$ cat config.mk
export PLATFORM = asap7
export DESIGN_NAME = instr_fetch_unit
export DESIGN_NICKNAME = d
export VERILOG_FILES = /design/src/rtl/instr_fetch_unit.sv
export SDC_FILE = /design/constraint.sdc
export NUM_CORES = 1
export LEC_CHECK = 0
export ABC_AREA = 1
export ABC_CLOCK_PERIOD_IN_PS = 390
export BUFFER_PORTS_ARGS = -buffer_cell BUFx3_ASAP7_75t_R
export CAP_MARGIN = 20
export CORE_MARGIN = 1.5
export CORE_UTILIZATION = 30
export CORNER = BC
export DETAILED_ROUTE_END_ITERATION = 6
export GPL_TIMING_DRIVEN = 1
export PLACE_DENSITY_LB_ADDON = 0.1
export SLEW_MARGIN = 15
export SYNTH_ARGS = -nofsm -noshare
export SYNTH_HDL_FRONTEND = slang
export SYNTH_SLANG_ARGS = --single-unit
$ cat constraint.sdc
# times in ps, capacitances in fF
create_clock -name Clk -period 390 [get_ports Clk]
set_clock_uncertainty 5 [all_clocks]
set_input_delay 78 -clock Clk [delete_from_list [all_inputs] [get_ports Clk]]
set_output_delay 78 -clock Clk [all_outputs]
set_load 5 [all_outputs]
$ cat src/rtl/instr_fetch_unit.sv
// -----------------------------------------------------------------------------
// instr_fetch_unit
//   Program counter plus a single-outstanding instruction fetch engine. After
//   reset the unit requests the word at PC, latches it into the instruction
//   register on the memory ack, then holds it for CONTROL until PC_LdEn asks
//   for the next (sequential or branch) instruction.
//
// Parameters
//   RESET_PC     value loaded into PC on reset
//
// Ports
//   Clk          clock, all state changes on the rising edge
//   Reset        synchronous active-high reset
//   PC_LdEn      advance PC and start the next fetch (only honoured in HOLD)
//   PC_sel       0 = PC+4, 1 = PC+4+(PC_Immed<<2)
//   PC_Immed     sign-extended branch offset in words
//   IMEM_addr    instruction memory byte address (= PC)
//   IMEM_req     registered fetch request
//   IMEM_ack     memory ack, IMEM_data valid in the same cycle
//   IMEM_data    instruction word from memory
//   Instr        instruction register
//   Instr_valid  Instr holds the instruction at the current PC
//   PC           current program counter
//   Fetch_err    sticky fetch-timeout flag
//
// Configuration
//   FETCH_TIMEOUT_EN  when defined, 16 consecutive ack-less request cycles
//                     park the unit in ERR with Fetch_err set until Reset.
//                     When undefined the request waits indefinitely and
//                     Fetch_err is tied low.
// -----------------------------------------------------------------------------
module instr_fetch_unit #(
  parameter logic [31:0] RESET_PC = 32'h0000_0000
) (
  input  logic        Clk,
  input  logic        Reset,
  input  logic        PC_LdEn,
  input  logic        PC_sel,
  input  logic [31:0] PC_Immed,
  output logic [31:0] IMEM_addr,
  output logic        IMEM_req,
  input  logic        IMEM_ack,
  input  logic [31:0] IMEM_data,
  output logic [31:0] Instr,
  output logic        Instr_valid,
  output logic [31:0] PC,
  output logic        Fetch_err
);

  localparam int unsigned XLEN = 32;
  localparam int unsigned TO_W = 4;

  typedef enum logic [1:0] {
    S_IDLE = 2'd0,
    S_REQ  = 2'd1,
    S_HOLD = 2'd2,
    S_ERR  = 2'd3
  } state_e;

  state_e            state_q, state_d;
  logic [XLEN-1:0]   pc_q, pc_d;
  logic [XLEN-1:0]   instr_q, instr_d;
  logic              req_q;
  logic              valid_q;

  logic [XLEN-1:0]   pc_seq_c;
  logic [XLEN-1:0]   offset_c;
  logic [XLEN-1:0]   pc_target_c;
  logic              timeout_c;

  // Next-PC candidates; the word offset shift keeps only the low 32 bits.
  assign pc_seq_c    = pc_q + XLEN'(4);
  assign offset_c    = PC_Immed << 2;
  assign pc_target_c = pc_seq_c + offset_c;

`ifdef FETCH_TIMEOUT_EN
  logic [TO_W-1:0] to_cnt_q, to_cnt_d;
  logic            err_q;

  // Counts ack-less REQ cycles; cleared on every transition into REQ.
  always_comb begin
    to_cnt_d = to_cnt_q;
    if ((state_q == S_IDLE) || ((state_q == S_HOLD) && PC_LdEn)) begin
      to_cnt_d = '0;
    end else if ((state_q == S_REQ) && !IMEM_ack) begin
      to_cnt_d = to_cnt_q + TO_W'(1);
    end
  end

  // A counter already at its maximum marks the 16th consecutive miss.
  assign timeout_c = (to_cnt_q == {TO_W{1'b1}});

  always_ff @(posedge Clk) begin
    if (Reset) begin
      to_cnt_q <= '0;
      err_q    <= 1'b0;
    end else begin
      to_cnt_q <= to_cnt_d;
      err_q    <= (state_d == S_ERR);
    end
  end

  assign Fetch_err = err_q;
`else
  assign timeout_c = 1'b0;
  assign Fetch_err = 1'b0;
`endif

  // Next-state, next-PC and instruction capture.
  always_comb begin
    state_d = state_q;
    pc_d    = pc_q;
    instr_d = instr_q;
    unique case (state_q)
      S_IDLE: begin
        state_d = S_REQ;
      end
      S_REQ: begin
        if (IMEM_ack) begin
          instr_d = IMEM_data;
          state_d = S_HOLD;
        end else if (timeout_c) begin
          state_d = S_ERR;
        end
      end
      S_HOLD: begin
        if (PC_LdEn) begin
          pc_d    = PC_sel ? pc_target_c : pc_seq_c;
          state_d = S_REQ;
        end
      end
      S_ERR: begin
        state_d = S_ERR;
      end
      default: begin
        state_d = S_IDLE;
      end
    endcase
  end

  // State and registered outputs; request/valid flags follow the next state.
  always_ff @(posedge Clk) begin
    if (Reset) begin
      state_q <= S_IDLE;
      pc_q    <= RESET_PC;
      instr_q <= '0;
      req_q   <= 1'b0;
      valid_q <= 1'b0;
    end else begin
      state_q <= state_d;
      pc_q    <= pc_d;
      instr_q <= instr_d;
      req_q   <= (state_d == S_REQ);
      valid_q <= (state_d == S_HOLD);
    end
  end

  assign PC          = pc_q;
  assign IMEM_addr   = pc_q;
  assign Instr       = instr_q;
  assign IMEM_req    = req_q;
  assign Instr_valid = valid_q;

endmodule

-- Word level (Yosys, flattened, before mapping)
Cells that the tools add are included.
- register bits after elaboration: 68
- bits in latches: 0
- bits in writable memories: 0
- ROM bits: 0
- input port bits: 69
- output and inout port bits: 99
- word-level logic and storage cells: 19
- memories kept: 0
- add/subtract/negate cells: 2
- multipliers: 0
- divide/modulo/power cells: 0
- $lt $le $gt $ge: 0
- equal/unequal tests: 5
- shift-type cells: 0
- multiplexer cells: 4
- bitwise gates (word level): 0
- reductions and logical operators: 3
- operators by type and width (cell ; count):
    $add A32 B3 Y32 const B ; 1
    $add A32 B32 Y32 ; 1
    $mux W32 ; 1
    $pmux W2 S4 ; 1
    $eq A2 B2 Y1 const B ; 3
    $eq A2 B1 Y1 const B ; 2
    $mux W2 ; 2
    $reduce_and A2 Y1 ; 2
    $logic_not A2 Y1 ; 1

-- Longest topological paths before layout
- depth after elaboration: 3
- mapped depth: 19
- depth with buffers taken out: 18

-- Worst setup path after synthesis
OpenSTA, ideal clock, no wires.
- kind: flip-flop to flip-flop
- start: register pc_q[2] (netlist: IMEM_addr[2])
- end: register pc_q[26] (netlist: IMEM_addr[26])
- data arrival time: 306.3 ps
- path slack: 64.8 ps
- cell stages (with the launch flop): 18
- cell sequence: DFFHQNx1 NOR2x2 NAND2x2 NOR2x2 NAND2x1 XOR2x2 XOR2x2 INVx3 NAND2x1 INVx2 NAND2x1 NOR2x1 INVx1 AOI21x1 AOI21x1 AND2x2 OAI21x1 AOI21x1
- cells in the longest elaborated chain, start to end: 3
- ends and longest elaborated chain (item ; RTL line ; RTL):
    start, declared ; 61 ; logic [XLEN-1:0] pc_q, pc_d;
    start signal, assigned ; 151 ; pc_q <= pc_d;
    $add A32 B3 Y32 (*) ; 72 ; assign pc_seq_c = pc_q + XLEN'(4);
    $add A32 B32 Y32 ; 74 ; assign pc_target_c = pc_seq_c + offset_c;
    $mux W32 (*) ; 128 ; pc_d = PC_sel ? pc_target_c : pc_seq_c;
Mark *: on every way between the ends. The rest lies on a longest branch, timed or not.
A chain may end at the register's enable or synchronous reset.

-- Worst setup path after layout
- start: register pc_q[2] (netlist: IMEM_addr[2])
- end: register pc_q[28] (netlist: IMEM_addr[28])
The elaborated chain is that of the path after synthesis.

==> impl_metrics.tcl <==
set metrics [dict create \
    drv_cap 0 \
    ys_ff_latch 66 \
    cts_tree "built" \
    worst_slack_ps 20.3 \
    preCtsSetupSlack_ps 27.7 \
    netlist_area_sq_um 104 \
    syn_avg_cell_area_sq_um 0.107 \
    dieArea_sq_um 467 \
    synth_top_cells_by_area "DFFHQNx1 (19%), NAND2x1 (12%), OA21x2 (9.7%)" \
    htree_levels 3 \
    tightest_slew_ps 138 \
    nets 1167 \
    hold_violations 0 \
    gp_congestion 0.556 \
    worstPathArrival_ps 401 \
    grt_pass1_vias 7502 \
    ctsLongestPathBuffers 2 \
    start_util_pct 30.5 \
    holdBufCountCts 0 \
    synth_top_area_cell "DFFHQNx1" \
    row_count 68 \
    synth-main-ff-cell "DFFHQNx1" \
    syn_to_final_growth_pct 15.1 \
    grt.total_usage_pct 7.27 \
    vias 8083 \
    synth_cell_types 32 \
    path_common_cell "NAND2x1" \
    layout_commonest_cell "BUFx3" \
    drv_slew 0 \
    route.detailed.drc 0 \
    status "complete, no violations" \
    critPathSlowestCell "DFFHQNx1" \
    cts_buffers 9 \
    fin_tns_setup_ps 0 \
    cp_max_fo 6 \
    power_mw 0.718 \
    ctsRootBufferMaster "BUFx4" \
    num_antenna_cells 0 \
    firstDrtPassIters 4 \
    critical_path_required_ps 421 \
    wl_per_cell_microns 2.31 \
    rsz0062_at_grt "false" \
    drt-initial-drc-count 72 \
    final_cell_mix "BUFx3 (170), INVx1 (160), NAND2x1 (137)" \
    overflow 0 \
    clkSinkCount 66 \
    holdWs_ps 35.4 \
    clkLatencyLatePin_ps 50 \
    fmax_ghz 2.70 \
    period_share_pct 94.8 \
    synthDominantCellAreaShare_pct 18.5 \
    post-route-min-period_ps 370 \
    via_per_inst 6.53 \
    cts.clk_slew.worst_paths_ps 22 \
    async_flop_share_pct 0 \
    hpwl_microns 2390 \
    crit_path_end_kind "flop" \
    seq_area_frac_synth_pct 18.5 \
    critPathLaunchType "flop" \
    max_stage_delay_ps 55 \
    postRouteAntennaNets 0 \
    postCtsSetupBuffers 0 \
    post_cts_resized 0 \
    grt_pass1_wl_microns 4190 \
    io_buffers 160 \
    syn_inst 975 \
    setup_viol 0 \
    io_pins 168 \
    powerDensity_mw_per_mm2 6010 \
    crit_chain "NOR2x2 -> NAND2x2 -> NOR3x1 -> NAND2x2 -> NAND2x1 -> AOI21x1 -> NOR2x1 -> NAND2x1 -> NOR2x1 -> NAND2x1 -> INVx1 -> NAND3x1 -> NAND2x1 -> OAI21x1 -> OAI21x1 -> AOI21x1" \
    drive_gt1_share_pct 34.2 \
    grt_start_max_net_pins 40 \
    fillers 1815 \
    drt_wl_total_microns 2850 \
    hold_path.class "input pin to flop" \
    die_x_microns 21.6 \
    core_sq_um 341 \
    slew_headroom_pct 56.9 \
    p_leak_nw 81.5 \
    yosys_warnings 1 \
    worstSetupPathType "flop to flop" \
    ir_drop_mv 1.67 \
    die-height_microns 21.6 \
]
state kept, by name, indices dropped and copies added (netlist names):
signal / cells
state_q: 2
Instr_valid: 1
IMEM_req: 1
IMEM_addr: 30
Instr: 32
path summary, 6_finish.rpt:
check | slack, ps | depth (start not counted) | start | end
worst max-delay path | 20 | 16 | IMEM_addr[2] | IMEM_addr[28]
worst min register to register | 48 | 2 | state_q[1] | state_q[1]
worst max register to register | 20 | 16 | IMEM_addr[2] | IMEM_addr[28]
worst min-delay path | 35 | 2 | IMEM_data[6] | Instr[6]
through the flow:
step                std cells  utilization (%)  cell area, sq um
floorplan                 979                -               104
global placement         1221             34.6               118
detailed placement       1221             34.6               118
CTS                      1237             35.1               120
global route             1237             35.1               120
finish                   1237             35.1               120
area by class of cell:
class | instances | area [sq um] | area share, %
Multi-Input combinational cell | 678 | 72.4 | 60.5
Sequential cell | 66 | 19.2 | 16.1
Timing Repair Buffer | 170 | 14.9 | 12.4
Inverter | 166 | 7.36 | 6.16
Tap cell | 136 | 3.97 | 3.32
Clock buffer | 9 | 0.919 | 0.768
Clock inverter | 7 | 0.656 | 0.549
Tie cell | 5 | 0.219 | 0.183
layer usage:
metal / part of all wire [%] / vias up / wire length, microns / global-route usage (%)
M7: 0 / - / 0 / 0
M6: 0 / 0 / 0 / 0
M5: 3.2 / 0 / 90 / 1.74
M4: 7.0 / 87 / 199 / 1.68
M3: 44 / 337 / 1260 / 13.7
M2: 46 / 4382 / 1300 / 18.3
M1: - / 3277 / - / -
cells by family after synthesis:
group	count (synthesis)	share of synthesized area, %
AOI/OAI and AO/OA	294	30.7
other	1	0.0421
buffers and inverters	230	11.9
adders and majority gates	5	0.772
xor gates and xnor gates	41	6.37
DFF	66	18.5
and+or+nand+nor	338	31.7
report_power, final:
part           total (mW)  internal [mW]  switching [mW]
combinational       0.251          0.107           0.144
clock               0.185         0.0683           0.117
sequential          0.282          0.274         0.00824
Yosys cell counts (all sizes together) (2+ instances only):
library cell / instances
XOR2: 34
NAND2: 146
OR4: 3
AO21: 34
INV: 166
XNOR2: 7
NAND3: 26
AND2: 24
NOR2: 121
OAI21: 82
OA21: 99
FA: 2
DFFHQN: 66
AND3: 11
BUF: 64
AOI21: 76
OA211: 2
MAJ: 3
NOR3: 6
critical path, delay by kind of cell (launching register included):
family / cells / cell delay, ps
AOI/OAI and AO/OA: 4 / 48
buffers and inverters: 1 / 10
DFF: 1 / 55
and+or+nand+nor: 11 / 228
Power figures use the tool's default switching activity.
